==> src/rtl/seg_scan_ctrl.sv <==
// Time-multiplexed scan controller for NUM_DIGITS common-anode digits sharing one
// seven_seg decoder; double-buffered frames applied only at frame boundaries.
module seg_scan_ctrl #(
    parameter int unsigned NUM_DIGITS = 4,
    parameter int unsigned DIV        = 1000,
    parameter int unsigned BLANK_CYC  = 2
) (
    input  logic                      clk,
    input  logic                      rst_n,
    input  logic                      enable,
    input  logic                      load,
    input  logic [3*NUM_DIGITS-1:0]   digits_in,
    output logic [2:0]                dec_in,
    output logic [NUM_DIGITS-1:0]     an,
    output logic                      frame_done,
    output logic                      load_ack
);

    localparam int unsigned CNT_MAX = (DIV > BLANK_CYC) ? DIV : BLANK_CYC;
    localparam int unsigned CW      = $clog2(CNT_MAX + 1);
    localparam int unsigned IW      = $clog2(NUM_DIGITS);
    localparam bit          HAS_BLANK = (BLANK_CYC != 0);

    localparam logic [CW-1:0]         DIV_LAST   = CW'(DIV - 1);
    localparam logic [CW-1:0]         BLANK_LAST = CW'(HAS_BLANK ? BLANK_CYC - 1 : 0);
    localparam logic [IW-1:0]         IDX_LAST   = IW'(NUM_DIGITS - 1);
    localparam logic [NUM_DIGITS-1:0] DIGIT0     = NUM_DIGITS'(1);

    typedef enum logic [1:0] {
        IDLE,
        BLANK,
        SHOW
    } state_t;

    state_t                       state, state_nxt;
    logic [IW-1:0]                idx, idx_nxt;
    logic [CW-1:0]                cnt, cnt_nxt;
    logic                         boundary;

    logic [NUM_DIGITS-1:0][2:0]   active;
    logic [NUM_DIGITS-1:0][2:0]   shadow;
    logic                         pending;
    logic                         frame_evt;
    logic                         ack_evt;

    always_ff @(posedge clk or negedge rst_n) begin
        if (!rst_n) begin
            state <= IDLE;
            idx   <= '0;
            cnt   <= '0;
        end else begin
            state <= state_nxt;
            idx   <= idx_nxt;
            cnt   <= cnt_nxt;
        end
    end

    always_comb begin
        state_nxt = state;
        idx_nxt   = idx;
        cnt_nxt   = cnt;
        boundary  = 1'b0;
        case (state)
            IDLE: begin
                if (enable) begin
                    state_nxt = HAS_BLANK ? BLANK : SHOW;
                    idx_nxt   = '0;
                    cnt_nxt   = '0;
                end
            end
            BLANK: begin
                if (!enable) begin
                    state_nxt = IDLE;
                    idx_nxt   = '0;
                    cnt_nxt   = '0;
                end else if (cnt == BLANK_LAST) begin
                    state_nxt = SHOW;
                    cnt_nxt   = '0;
                end else begin
                    cnt_nxt = cnt + 1'b1;
                end
            end
            SHOW: begin
                if (!enable) begin
                    state_nxt = IDLE;
                    idx_nxt   = '0;
                    cnt_nxt   = '0;
                end else if (cnt == DIV_LAST) begin
                    state_nxt = HAS_BLANK ? BLANK : SHOW;
                    cnt_nxt   = '0;
                    if (idx == IDX_LAST) begin
                        idx_nxt  = '0;
                        boundary = 1'b1;
                    end else begin
                        idx_nxt = idx + 1'b1;
                    end
                end else begin
                    cnt_nxt = cnt + 1'b1;
                end
            end
            default: begin
                state_nxt = IDLE;
                idx_nxt   = '0;
                cnt_nxt   = '0;
            end
        endcase
    end

    // A load on the boundary cycle wins over any older shadow contents.
    always_ff @(posedge clk or negedge rst_n) begin
        if (!rst_n) begin
            active    <= '0;
            shadow    <= '0;
            pending   <= 1'b0;
            frame_evt <= 1'b0;
            ack_evt   <= 1'b0;
        end else begin
            frame_evt <= boundary;
            ack_evt   <= 1'b0;
            if (state == IDLE) begin
                if (load) begin
                    active  <= digits_in;
                    ack_evt <= 1'b1;
                end
            end else if (boundary) begin
                if (load) begin
                    active  <= digits_in;
                    pending <= 1'b0;
                    ack_evt <= 1'b1;
                end else if (pending) begin
                    active  <= shadow;
                    pending <= 1'b0;
                    ack_evt <= 1'b1;
                end
            end else if (load) begin
                shadow  <= digits_in;
                pending <= 1'b1;
            end
        end
    end

    // Outputs trail the state by one cycle so events line up with new dec_in data.
    always_ff @(posedge clk or negedge rst_n) begin
        if (!rst_n) begin
            an         <= '1;
            dec_in     <= '0;
            frame_done <= 1'b0;
            load_ack   <= 1'b0;
        end else begin
            an         <= '1;
            dec_in     <= '0;
            frame_done <= frame_evt;
            load_ack   <= ack_evt;
            case (state)
                BLANK: dec_in <= active[idx];
                SHOW: begin
                    dec_in <= active[idx];
                    an     <= ~(DIGIT0 << idx);
                end
                default: ;
            endcase
        end
    end

endmodule
==> config.mk <==
export PLATFORM = ihp-sg13g2
export DESIGN_NAME = seg_scan_ctrl
export DESIGN_NICKNAME = d
export VERILOG_FILES = /design/src/rtl/seg_scan_ctrl.sv
export SDC_FILE = /design/constraint.sdc
export NUM_CORES = 1
export LEC_CHECK = 0
export BUFFER_PORTS_ARGS = -buffer_cell sg13g2_buf_2
export CELL_PAD_IN_SITES_DETAIL_PLACEMENT = 1
export CELL_PAD_IN_SITES_GLOBAL_PLACEMENT = 1
export CORE_MARGIN = 20
export CORE_UTILIZATION = 24
export DETAILED_ROUTE_END_ITERATION = 7
export GPL_TIMING_DRIVEN = 1
export HOLD_SLACK_MARGIN = 0.1
export PLACE_DENSITY_LB_ADDON = 0.1
export SETUP_SLACK_MARGIN = 0.02
export SYNTH_ARGS = -nofsm -noshare
export SYNTH_HDL_FRONTEND = slang
export SYNTH_SLANG_ARGS = --single-unit
==> constraint.sdc <==
create_clock -name clk -period 3.3 [get_ports clk]
set_input_delay 0.99 -clock clk [delete_from_list [all_inputs] [get_ports clk]]
set_output_delay 0.99 -clock clk [all_outputs]
set_load 0.03 [all_outputs]
# [Yosys cells after proc, flatten, opt, wreduce, memory -nomap -nowiden]
# Index checks and enable logic that the tools add are counted.
[word_totals] register_bits=50 out_inout_bits=9 wordCells=83
[classes] addsub=2 order_cmp=1 n_eq_ne=11 shift=1 n_mux=38 bitwise=3 reduce_logical=9
[ops] cell="$mux 12" n=5
[ops] cell="$mux 10" n=5
[ops] cell="$pmux 10 s3" n=1
[ops] cell="$mux 2" n=10
[ops] cell="$pmux 2 s3" n=2
[ops] cell="$reduce_and 3->1" n=4
[ops] cell="$mux 1" n=11
[ops] cell="$add 10x1->10 const B" n=1
[ops] cell="$eq 10x1->1 const B" n=1
[ops] cell="$eq 10x10->1 const B" n=1
[ops] cell="$bmux 3 s2" n=1
[ops] cell="$mux 3" n=2
[ops] cell="$ne 2x2->1 const B" n=3
[ops] cell="$ne 3x3->1 const B" n=2
[ops] cell="$eq 2x2->1 const B" n=2
[ops] cell="$mux 4" n=1
[ops] cell="$not 4->4" n=1
[ops] cell="$reduce_bool 2->1" n=2
[ops] cell="$shl 1x2->4 const A" n=1
[ops] cell="$lt 2x3->1 const B" n=1
[ops] cell="$ne 3x2->1 const B" n=1
[ops] cell="$add 2x1->2 const B" n=1
[ops] cell="$eq 2x1->1 const B" n=1
[ops] cell="$logic_not 2->1" n=1
[ops] cell="3 further kinds" n=4

# [Logic depth before layout (Yosys ltp)]
# Gate-level depths: netlist of the first run.
[depth] ltp_word=7 ltp_mapped=8 ltp_nobuf=4

# [Least setup slack after synthesis of the first run]
# Ideal clock, no wire load.
[synth_timing] path_type="input port to flip-flop" startpoint="input port enable" endpoint="register shadow[0] (netlist bit)" t_arrival_ns=1.735 required_time_ns=3.183 slack_ns=1.448 stages=6 cell_sequence="buf_4 inv_2 nor4_2 a21oi_2 buf_8 mux2_1"
[synth_between] elab_chain_cells=4
[synth_rtl] element="from (decl)" line_no="10" rtl="input logic enable,"
[synth_rtl] element="$mux 1" line_no="84" rtl="if (!enable) begin"
[synth_rtl] element="$mux 1" line_no="63" rtl="case (state)"
[synth_rtl] element="$not 1->1 (no line)"
[synth_rtl] element="$reduce_and 3->1 (no line)"
[synth_rtl] element="to (signal assigned)" line_no="136" rtl="shadow <= digits_in;"
[synth_rtl] element="to (decl)" line_no="41" rtl="logic [NUM_DIGITS-1:0][2:0] shadow;"
# No other way between the ends.
# A chain may end at the register's enable or synchronous reset.

# [Worst setup path after layout of the first run]
[layout_timing] startpoint="input port enable" endpoint="register shadow[1] (netlist bit)"
# Same word-level chain as after synthesis.

==> results of run 1 <==
## final timing paths
path | to | cells past startpoint | startpoint
max in group asynchronous | cnt[2]$_DFFE_PN0P_ | 3 | rst_n
max reg2reg | shadow[1]$_DFFE_PN0P_ | 5 | cnt[0]$_DFFE_PN0P_
min reg2reg | load_ack$_DFF_PN0_ | 0 | ack_evt$_DFF_PN0_
min | load_ack$_DFF_PN0_ | 0 | ack_evt$_DFF_PN0_
max | shadow[1]$_DFFE_PN0P_ | 6 | enable
min in group asynchronous | shadow[2]$_DFFE_PN0P_ | 1 | rst_n
## metrics by stage
| step | area [sq um] | cells | setup WS, ns | total power, mW |
|---|---|---|---|---|
| finish | 5170 | 304 | 1.27 | 1.68 |
| global route | 5170 | 304 | 1.19 | 1.76 |
| CTS | 5170 | 304 | 1.26 | 1.70 |
| detailed placement | 4920 | 289 | 1.07 | 1.32 |
| global placement | 4920 | 289 | 1.10 | 1.32 |
| floorplan | 4760 | 260 | 1.45 | 1.23 |
## power groups by stage
stage	combinational, mW	clock (mW)	sequential (mW)
global placement	0.260	0	1.06
floorplan	0.189	0	1.04
finish	0.255	0.375	1.05
detailed placement	0.259	0	1.06
CTS	0.261	0.387	1.05
global route	0.287	0.407	1.06
## cell usage after synthesis, types with 2 or more instances
cell              n  share of area
sg13g2_inv_1     10          0.011
sg13g2_xnor2_1    8          0.024
sg13g2_and3_1    15          0.040
sg13g2_buf_1      8          0.012
sg13g2_dfrbpq_1  50           0.51
sg13g2_nand2_1   13          0.020
sg13g2_nor4_1     4         0.0092
sg13g2_buf_2      3         0.0057
sg13g2_buf_8      3          0.015
sg13g2_o21ai_1   17          0.032
sg13g2_nor2_1    39          0.059
sg13g2_a221oi_1  12          0.037
sg13g2_xor2_1     2         0.0061
sg13g2_mux2_2     3          0.013
sg13g2_a21o_1     4          0.011
sg13g2_nor3_1     7          0.013
sg13g2_nand4_1    8          0.018
sg13g2_and4_1     2         0.0061
sg13g2_nand3_1   14          0.027
sg13g2_mux2_1    10          0.038
sg13g2_and2_1     5         0.0095
sg13g2_mux4_1     3          0.024
sg13g2_a22oi_1    2         0.0046
sg13g2_buf_4      5          0.015
## cell families (layout without fill, tap and decap cells)
group / Yosys count / after routing / synth area share
AOI/OAI and AO/OA: 37 / 37 / 0.0892
xor gates and xnor gates: 10 / 10 / 0.0305
buffers and inverters: 30 / 74 / 0.0610
DFF: 50 / 50 / 0.515
muxes: 16 / 16 / 0.0748
and+or+nand+nor: 117 / 117 / 0.230
## routing by layer
metal,track usage,wire length (um),vias up
Metal1,-,-,1055
Metal2,0.0904,4570,944
Metal3,0.0758,5010,9
Metal4,0,40,0
Metal5,0,0,-
## registers in the layout, indices dropped and copies added, names as in the netlist
name and cells:
ack_evt 1, active 12, an 4, cnt 10, dec_in 3, frame_done 1
frame_evt 1, idx 2, load_ack 1, pending 1, shadow 12, state 2
## worst max-delay path: stages
cell and delay, ns:
sg13g2_buf_2 0.11, sg13g2_inv_2 0.11, sg13g2_nor4_2 0.25, sg13g2_a21oi_2 0.22, sg13g2_buf_1 0.23, sg13g2_mux2_1 0.18
## cell type report
class,instances,area (sq um)
fillers,1377,13900
flip-flops and latches,50,2450
multi-input cells,180,2020
repair buffers,48,392
clock buffers,9,212
inverters,11,61.7
clock inverters,6,32.7
==> impl_results.md, run 1 <==
* Leakage Power at ~870 nW
* Instance count of the mapped netlist at 260
* Class of the tightest hold or removal check: reg -> reg
* Number of antenna violations at the first check in global routing at 0
* Height of the die at between 150 and 200 um
* Syn Std Cell Area at about 4800 sq um
* Final critical-path share of the clock period at 0.616
* RSZ-0062 raised after global routing: no
* Commonest cells after routing, fill and taps aside: sg13g2_dfrbpq_1 (50), sg13g2_nor2_1 (39), sg13g2_buf_2 (24), sg13g2_buf_1 (24), sg13g2_o21ai_1 (17)
* Number of setup violations in the final report at 0
* Setup Crit Path Kind: in -> reg
* Clk_skew at 0.00631 ns
* Maxcap violations at 0
* CORE AREA at 19,100 sq um
* # IOs at 25
* Part of the Yosys area used for sequential elements at 0.515
* Flip-flop and latch count after synthesis at 50
* Avg Cell Area, Syn at 18.3 sq um
* Maximum ir drop on the vdd rail at 5.03 mV
* Total Nets Final at 316
* Pin count of the biggest net entering global routing at 9
* Run status: finished clean
* Sum of overflow across all layers after global routing at 0
* Worst slack on hold paths at 0.193 ns
* H-tree levels at 3
* Portion of total power attributed to the clock network at 0.224
* Die width at 181 um
* Clk Tree Root Cell: sg13g2_buf_8
* Clock tree from TritonCTS: done
* Number of optimization iterations in the first detailed-route pass at 4
* Well tap count at 0
* Number of max-fanout violations in the final report at 0
* Cell internal power dissipation at approximately 1.3 mW
* Number of DRC violations after detailed-routing iteration 0 at 98
* Wire length of the first global-routing pass at 15,200 um
* Clock latency on the worst-skew pair at 0.18 ns
* Aggregate global-route resource usage at 0.0412
* Hold buffer count at cts at 0
* Synth Flop Type: sg13g2_dfrbpq_1
* WP data arrival at 2.09 ns
* Worst slew margin at 0.847
* Final hold violation count at 0
* Fraction of power spent switching nets at 0.215
* Max Freq at 0.492 GHz
* Post-DP HPWL at 7190 um
* CP Max Fanout at 8
* Critical path startpoint category: primary input
* Power per Cell Area at 325 nW/um^2
* Register share of total power at 0.624
* FP Rows at 36
* Total vias in the final route at 2,008
* Actual transition at the worst max-transition pin at 0.383 ns
* Maximum clock path buffer count at 2
* TritonCTS Sinks at 50
* Layout area overhead at 8.58%
* DRT antenna net count at 0
* Starting density of the core at 0.249
* Routed vias/inst at 6.61
* Number of max-slew violations in the final report at 0
* Cell variety after synth at 37
* Inserted Clock Buffers at 9
* Commonest non-fill, non-tap cell in the layout: sg13g2_dfrbpq_1
* Fraction of layout cells with a size suffix above 1 at 0.148
* Via count of the first global-routing pass at ~2,200
* Die Footprint at 32,700 sq um
* Setup slack of the worst register-to-register path at 1.69 ns
* Utilization of the core after routing at 0.271
* Type of element capturing the critical path: flop
* Setup Fix Bufs, Post-CTS at 0
* Routability cong. at 0.487
* Clock Pin Slew Worst Setup and Hold Paths at 0.03 ns
* Critical Path RT at 3.36 ns
* Psw at approximately 0.36 mW
* Post-route setup TNS at 0 ns
* Routed wirelength normalized by instance count at 31.6 um
* DRC at 0
* Part of the total power dissipated in combinational logic at 0.152
* # resized after CTS at 0
* Number of warnings issued by yosys at 1
* Crit path time final at 2.03 ns
* Port buffer count at 24
* Antenna Cells at 0
* Drt total wl at slightly below 10,000 um
* Post-Synthesis Net Count at approximately 280
(Power assumes the default switching activity.)
==> run 2: changes to the inputs <==
--- a/config.mk
+++ b/config.mk
@@ -5,6 +5,7 @@
 export SDC_FILE = /design/constraint.sdc
 export NUM_CORES = 1
 export LEC_CHECK = 0
+export ABC_AREA = 1
 export BUFFER_PORTS_ARGS = -buffer_cell sg13g2_buf_2
 export CELL_PAD_IN_SITES_DETAIL_PLACEMENT = 1
 export CELL_PAD_IN_SITES_GLOBAL_PLACEMENT = 1
==> constraint.sdc (replaced) <==
create_clock -name clk -period 1.73 [get_ports clk]
set_input_delay 0.519 -clock clk [delete_from_list [all_inputs] [get_ports clk]]
set_output_delay 0.519 -clock clk [all_outputs]
set_load 0.03 [all_outputs]
==> run 2 against run 1 <==
  * Cell count rose by 13%
  * Via count fell by 0.80%
  * Critical path type unchanged
  * Register-to-register slack got worse by 1.2 ns
  * Sequential power rose by 110%
==> impl_results.md, run 2 <==
* Clk Tree Root Cell: sg13g2_buf_4
* Number of DRC violations after detailed-routing iteration 0 at 63 (-36%)
* Cell variety after synth at 21 (-43%)
* Library cell occupying the most area in the post-synthesis netlist: sg13g2_dfrbpq_1
* Cell total after placement at 330 (+14%)
* Register share of total power at 0.615 (-0.009)
* Well tap count at 0 (unchanged)
* Antenna Cells at 0 (unchanged)
* Crit path time final at 1.31 ns
* Reg-to-reg critical path startpoint: cnt[7]$_DFFE_PN0P_
* Maxcap violations at 0 (unchanged)
* Avg Cell Area, Syn at 15.1 sq um (-17%)
* Maximum clock path buffer count at 2 (unchanged)
* Critical Path Start: load
* Leakage Power at 788 nW (-9.0%)
* Part of the total power dissipated in combinational logic at 0.250 (+0.098)
* Worst slack on hold paths at 0.197 ns (+0.00412 ns)
* Wire length of the first global-routing pass at 14,700 um (-3.4%)
* Commonest cells after routing, fill and taps aside: sg13g2_nand2_1 (83), sg13g2_dfrbpq_1 (50), sg13g2_inv_1 (38)
* TritonCTS Sinks at 50 (unchanged)
* Setup slack of the worst register-to-register path at 0.46 ns (-1.23 ns)
* Most common library cells after synthesis: sg13g2_nand2_1 (83), sg13g2_dfrbpq_1 (50), sg13g2_inv_1 (32), sg13g2_nor2_1 (25), sg13g2_nand3_1 (23)
* Clock Pin Slew Worst Setup and Hold Paths at 0.05 ns (+0.02 ns)
* Run status: finished clean
* Layout area overhead at 11.7%
* Number of max-slew violations in the final report at 0 (unchanged)
* Clock tree from TritonCTS: done
* Critical path startpoint category: primary input
* Fraction of layout cells with a size suffix above 1 at 0.128 (-0.0205)
* Registers with the highest flip-flop counts: active (12), shadow (12), cnt (10)
* Aggregate global-route resource usage at 0.0429 (+0.00164)
* Portion of total power attributed to the clock network at 0.135 (-0.089)
* Instance count of the mapped netlist at 291 (+12%)
* Multi-input gate area at 1690 sq um (-16%)
* Port buffer count at 24 (unchanged)
* Total vias in the final route at 1,992 (-0.80%)
* Die width at 175 um (-3.0%)
* FP Rows at 35 (-2.8%)
* H-tree levels at 3 (unchanged)
* Final WS setup at 0.420 ns (-0.848 ns)
* Syn Std Cell Area at 4400 sq um (-7.5%)
* Inserted Clock Buffers at 9 (unchanged)
* Flip-flop and latch count after synthesis at 50 (unchanged)
* DRT antenna net count at 0 (unchanged)
* Post-Synthesis Net Count at 307 (+11%)
* Post-route setup TNS at 0 ns (unchanged)
* # IOs at 25 (unchanged)
* Worst slew margin at 0.848 (+0.00129)
* Number of warnings issued by yosys at 1 (unchanged)
* Clk_skew at 0.00997 ns (+0.00366 ns)
* Maximum ir drop on the vdd rail at 4.48 mV (-11%)
* Commonest non-fill, non-tap cell in the layout: sg13g2_nand2_1
* Pin count of the biggest net entering global routing at 9 (unchanged)
* Storage element area at 2450 sq um (unchanged)
* Share of the synthesized area in the top cell type at 0.557 (+0.0416)
* Number of filler cells placed in the layout at 1,352 (-1.8%)
* Top area cells in the synthesized netlist: sg13g2_dfrbpq_1 (56%), sg13g2_nand2_1 (14%), sg13g2_nand3_1 (4.7%), sg13g2_nor2_1 (4.1%), sg13g2_inv_1 (4.0%)
* RSZ-0062 raised after global routing: no
* Clock latency on the worst-skew pair at 0.24 ns (+0.06 ns)
* Part of the Yosys area used for sequential elements at 0.557 (+0.0416)
* Critical Path RT at 1.85 ns (-1.51 ns)
* Height of the die at 175 um (-3.0%)
* Hold buffer count at cts at 0 (unchanged)
* Post-Place Setup Slack at 0.147 ns (-0.927 ns)
* CP Max Fanout at 8 (unchanged)
* Psw at 0.966 mW (+170%)
* Total Nets Final at 357 (+13%)
* Source of the worst hold timing path: ack_evt$_DFF_PN0_
* Routability cong. at 0.482 (-1.0%)
* CORE AREA at 17,800 sq um (-6.4%)
* Via count of the first global-routing pass at 2,283 (+2.3%)
* Power per Cell Area at 722 nW/um^2 (+120%)
* Number of setup violations in the final report at 0 (unchanged)
* Number of max-fanout violations in the final report at 0 (unchanged)
* WP data arrival at 1.43 ns (-0.66 ns)
* Max Freq at approximately 0.76 GHz
* Setup Crit Path Kind: in -> reg
* Die Footprint at 30,800 sq um (-5.8%)
* Number of optimization iterations in the first detailed-route pass at 4 (unchanged)
* Actual transition at the worst max-transition pin at 0.380 ns (-0.00324 ns)
* Top-count cell post-synth: sg13g2_nand2_1
* DRC at 0 (unchanged)
* Sum of overflow across all layers after global routing at 0 (unchanged)
* Setup Fix Bufs, Post-CTS at 0 (unchanged)
* Fraction of power spent switching nets at 0.272 (+0.0572)
* Finished Layout Cells at 345 (+13%)
* Type of element capturing the critical path: flop
* # resized after CTS at 0 (unchanged)
* Drt total wl at 9140 um (-5.0%)
* Final critical-path share of the clock period at 0.757
* Routed wirelength normalized by instance count at 26.5 um (-16%)
* Synth Flop Type: sg13g2_dfrbpq_1
* Starting density of the core at 0.247 (-0.00276)
* Class of the tightest hold or removal check: reg -> reg
* Routed vias/inst at 5.77 (-13%)
* Cell internal power dissipation at 2.59 mW (+96%)
* Final hold violation count at 0 (unchanged)
* Post-DP HPWL at 6930 um (-3.6%)
* Number of antenna violations at the first check in global routing at 0 (unchanged)
-- run 2: cell count changes in the layout (fill, tap and decap cells not counted), moves of 10 or more --
cell	delta
sg13g2_nand2_1	+70
sg13g2_inv_1	+22
sg13g2_and3_1	-15
sg13g2_nor2_1	-14
sg13g2_a221oi_1	-12
sg13g2_buf_4	+11
sg13g2_mux2_1	-10
-- run 2: metal layers --
| layer | up-vias | global-route usage | share of wire | wire, um |
|---|---|---|---|---|
| Metal4 | 0 | 0 | 0 | 0 |
| Metal3 | 0 | 0.0751 | 0.49 | 4470 |
| Metal5 | - | 0 | 0 | 0 |
| Metal1 | 1087 | - | - | - |
| Metal2 | 905 | 0.0989 | 0.51 | 4670 |
-- run 2: layout make-up --
type	instances	share of cell area
clock buffer	9	0.0266
clock inverter	6	0.00664
inverter	34	0.0384
multi-input combinational	198	0.343
sequential	50	0.498
timing repair buffer	48	0.0871
-- run 2: worst paths after layout --
path	end	cells after the start
max in group asynchronous	an[3]$_DFF_PN1_	3
hold reg to reg	load_ack$_DFF_PN0_	0
setup reg to reg	shadow[6]$_DFFE_PN0P_	7
setup / recovery	active[5]$_DFFE_PN0P_	7
min in group asynchronous	shadow[8]$_DFFE_PN0P_	1
hold / removal	load_ack$_DFF_PN0_	0
-- run 2: worst max-delay path, stage by stage --
cell and delay [ns]:
sg13g2_buf_2 0.10, sg13g2_nor2_1 0.30, sg13g2_buf_4 0.22, sg13g2_nand2_1 0.06, sg13g2_o21ai_1 0.06, sg13g2_nand3_1 0.12, sg13g2_nand2_1 0.06
-- run 2: logic make-up (layout without fill, tap and decap cells) --
kind of cell           after synthesis  after routing  synth area share
flip-flops                          50             50             0.557
buffers and inverters               43             97            0.0602
AND/OR/NAND/NOR                    161            161             0.295
AO/OA/AOI/OAI                       31             31            0.0684
XOR/XNOR                             6              6            0.0198
-- run 2: power by group through the flow --
stage	logic, mW	clock network [mW]	registers (mW)
2_1_floorplan	0.592	0	2.20
3_3_place_gp	0.901	0	2.22
3_5_place_dp	0.913	0	2.21
4_1_cts	0.918	0.511	2.19
5_1_grt	1.03	0.553	2.21
6_report	0.889	0.480	2.18
-- run 2: per-stage QoR --
step | area [sq um] | utilization | power [mW]
after floorplan | 4400 | - | 2.79
after global placement | 4750 | 0.266 | 3.12
after detailed placement | 4750 | 0.266 | 3.13
after CTS | 4920 | 0.276 | 3.62
after global routing | 4920 | 0.276 | 3.80
final | 4920 | 0.276 | 3.55
==> run 3: changes to the inputs <==
==> constraint.sdc (replaced) <==
create_clock -name clk -period 1.2 [get_ports clk]
set_input_delay 0.36 -clock clk [delete_from_list [all_inputs] [get_ports clk]]
set_output_delay 0.36 -clock clk [all_outputs]
set_load 0.03 [all_outputs]
==> run 3 against run 2 <==
  * Clock skew is 0.0012 ns lower
  * Sequential power is 44% higher
  * Cell count is 12% higher
  * Clock power is 45% higher
  * Die area stayed put
  * Flip-flop and latch count stayed put
  * Critical path depth stayed put
  * Critical path type is now reg -> reg
==> impl_results.md, run 3 (same netlist as run 2, synthesis figures left out) <==
* Run status: finished clean
* Drt total wl at 9390 um (+2.7%)
* TritonCTS Sinks at 50 (unchanged)
* # IOs at 25 (unchanged)
* DRC at 0 (unchanged)
* Critical path startpoint category: flop
* Crit path time final at 1.09 ns
* Actual transition at the worst max-transition pin at 0.208 ns (-0.172 ns)
* Routability cong. at 0.486 (+0.81%)
* Maximum ir drop on the vdd rail at 8.66 mV (+93%)
* Clock Pin Slew Worst Setup and Hold Paths at 0.06 ns (about the same)
* Maxcap violations at 0 (unchanged)
* Setup Crit Path Kind: reg -> reg
* Number of antenna violations at the first check in global routing at 0 (unchanged)
* Class of the tightest hold or removal check: reg -> reg
* Critical R2R Capture: shadow[3]$_DFFE_PN0P_
* WP data arrival at 1.22 ns (-0.21 ns)
* Source of the worst hold timing path: ack_evt$_DFF_PN0_
* Wire length of the first global-routing pass at 15,200 um (+3.5%)
* Routed length on Metal2 at 4960 um (+6.1%)
* Total Nets Final at 397 (+11%)
* Clock latency on the worst-skew pair at 0.24 ns (about the same)
* Clk_skew at 0.00873 ns (-0.00124 ns)
* Number of optimization iterations in the first detailed-route pass at 4 (unchanged)
* Number of max-fanout violations in the final report at 0 (unchanged)
* Total vias in the final route at 2,091 (+5.0%)
* Worst reg2reg path depth at 7 (unchanged)
* Fraction of layout cells with a size suffix above 1 at 0.174 (+0.0465)
* CORE AREA at 17,800 sq um (unchanged)
* Leakage Power at 765 nW (-3.0%)
* Die Footprint at 30,800 sq um (unchanged)
* Number of DRC violations after detailed-routing iteration 0 at 59 (-6.3%)
* Setup slack of the worst register-to-register path at 0.11 ns (-0.35 ns)
* Starting density of the core at 0.247 (unchanged)
* Reg-to-reg critical path startpoint: state[0]$_DFFE_PN0P_
* Post-Place Setup Slack at -0.0535 ns (-0.200 ns)
* End point of the critical path: shadow[3]$_DFFE_PN0P_
* Layout area overhead at 21.3%
* Well tap count at 0 (unchanged)
* Final Instance Area at 5340 sq um (+8.6%)
* Routed vias/inst at 5.43 (-5.9%)
* Number of filler cells placed in the layout at 1,341 (-0.81%)
* Detail Route Metal4 WL at 10 um (+10 um)
* Power per Cell Area at 1010 nW/um^2 (+40%)
* Commonest cells after routing, fill and taps aside: sg13g2_nand2_1 (80), sg13g2_dfrbpq_1 (48), sg13g2_buf_1 (43)
* DRT antenna net count at 0 (unchanged)
* Via count of the first global-routing pass at 2,391 (+4.7%)
* Max Freq at 0.917 GHz
* Clock tree from TritonCTS: done
* Port buffer count at 24 (unchanged)
* Inserted Clock Buffers at 9 (unchanged)
* Final WS setup at 0.109 ns (-0.311 ns)
* CP Max Fanout at 7 (-1)
* Final critical-path share of the clock period at 0.909
* Worst slew margin at 0.917 (+0.0687)
* FP Rows at 35 (unchanged)
* Maximum clock path buffer count at 2 (unchanged)
* Type of element capturing the critical path: flop
* Number of max-slew violations in the final report at 0 (unchanged)
* Sum of overflow across all layers after global routing at 0 (unchanged)
* H-tree levels at 3 (unchanged)
* Top routing layer in use: Metal4
* Commonest non-fill, non-tap cell in the layout: sg13g2_nand2_1
* Power Total at 5.38 mW (+52%)
* Pin count of the biggest net entering global routing at 9 (unchanged)
* Height of the die at 175 um (unchanged)
* Die width at 175 um (unchanged)
* Placed standard-cell area at 5090 sq um (+7.1%)
* Post-route setup TNS at 0 ns (unchanged)
* Antenna Cells at 0 (unchanged)
* RSZ-0062 raised after global routing: yes
* Clk Tree Root Cell: sg13g2_buf_4
* Aggregate global-route resource usage at 0.0442 (+0.00131)
* Critical Path RT at 1.33 ns (-0.52 ns)
* Worst slack on hold paths at 0.201 ns (+0.00337 ns)
* Post-DP HPWL at 7350 um (+6.0%)
* Routed wirelength normalized by instance count at 24.4 um (-8.0%)
* Final hold violation count at 0 (unchanged)
* Number of setup violations in the final report at 0 (unchanged)
* Registers with the highest flip-flop counts: active (12), shadow (12), cnt (10)
* Metal3 wire len at 4420 um (-1.1%)
* Critical Path Start: state[0]$_DFFE_PN0P_
[run 3: worst min-delay path by stage]
| stage | endpoint | slack, ns | cells past startpoint |
|---|---|---|---|
| 2_1_floorplan | frame_done$_DFF_PN0_ | 0.18 | 0 |
| 6_report | load_ack$_DFF_PN0_ | 0.20 | 0 |
| 4_1_cts | load_ack$_DFF_PN0_ | 0.20 | 0 |
| 5_1_grt | load_ack$_DFF_PN0_ | 0.21 | 0 |
| 3_5_place_dp | frame_done$_DFF_PN0_ | 0.18 | 0 |
| 3_3_place_gp | load_ack$_DFF_PN0_ | 0.18 | 0 |
[run 3: cell type report]
type	count	area, sq um	share of cell area
timing repair buffer	88	824	0.154
sequential	50	2450	0.459
inverter	34	191	0.0357
clock inverter	6	32.7	0.00612
clock buffer	9	131	0.0245
multi-input combinational	198	1710	0.320
[run 3: timing repair]
item                                    4_1_cts  5_1_grt
setup buffers                                 0        6
resized for setup                             0       10
hold buffers                                  0        0
endpoints found under the setup margin        0       31
[run 3: worst max-delay path, cell delays in order (launching register included)]
cell	delay [ns]
sg13g2_dfrbpq_1	0.22
sg13g2_nor2_2	0.07
sg13g2_inv_2	0.04
sg13g2_buf_2	0.10
sg13g2_buf_1	0.18
sg13g2_buf_1	0.17
sg13g2_nand4_1	0.14
sg13g2_nand2_1	0.06
[run 3: per-layer routing]
layer	track usage	vias up
Metal1	-	1176
Metal2	0.106	912
Metal3	0.0742	3
Metal4	0	0
Metal5	0	-
[run 3: per-stage QoR]
step                      instances   util
after floorplan                 291      -
after global placement          364  0.285
after detailed placement        364  0.285
after CTS                       379  0.295
after global routing            385  0.299
final                           385  0.299
[run 3: power by group]
group	total [mW]	internal [mW]	switching, mW
sequential	3.13	2.97	0.162
clock	0.695	0.292	0.402
combinational	1.56	0.670	0.885
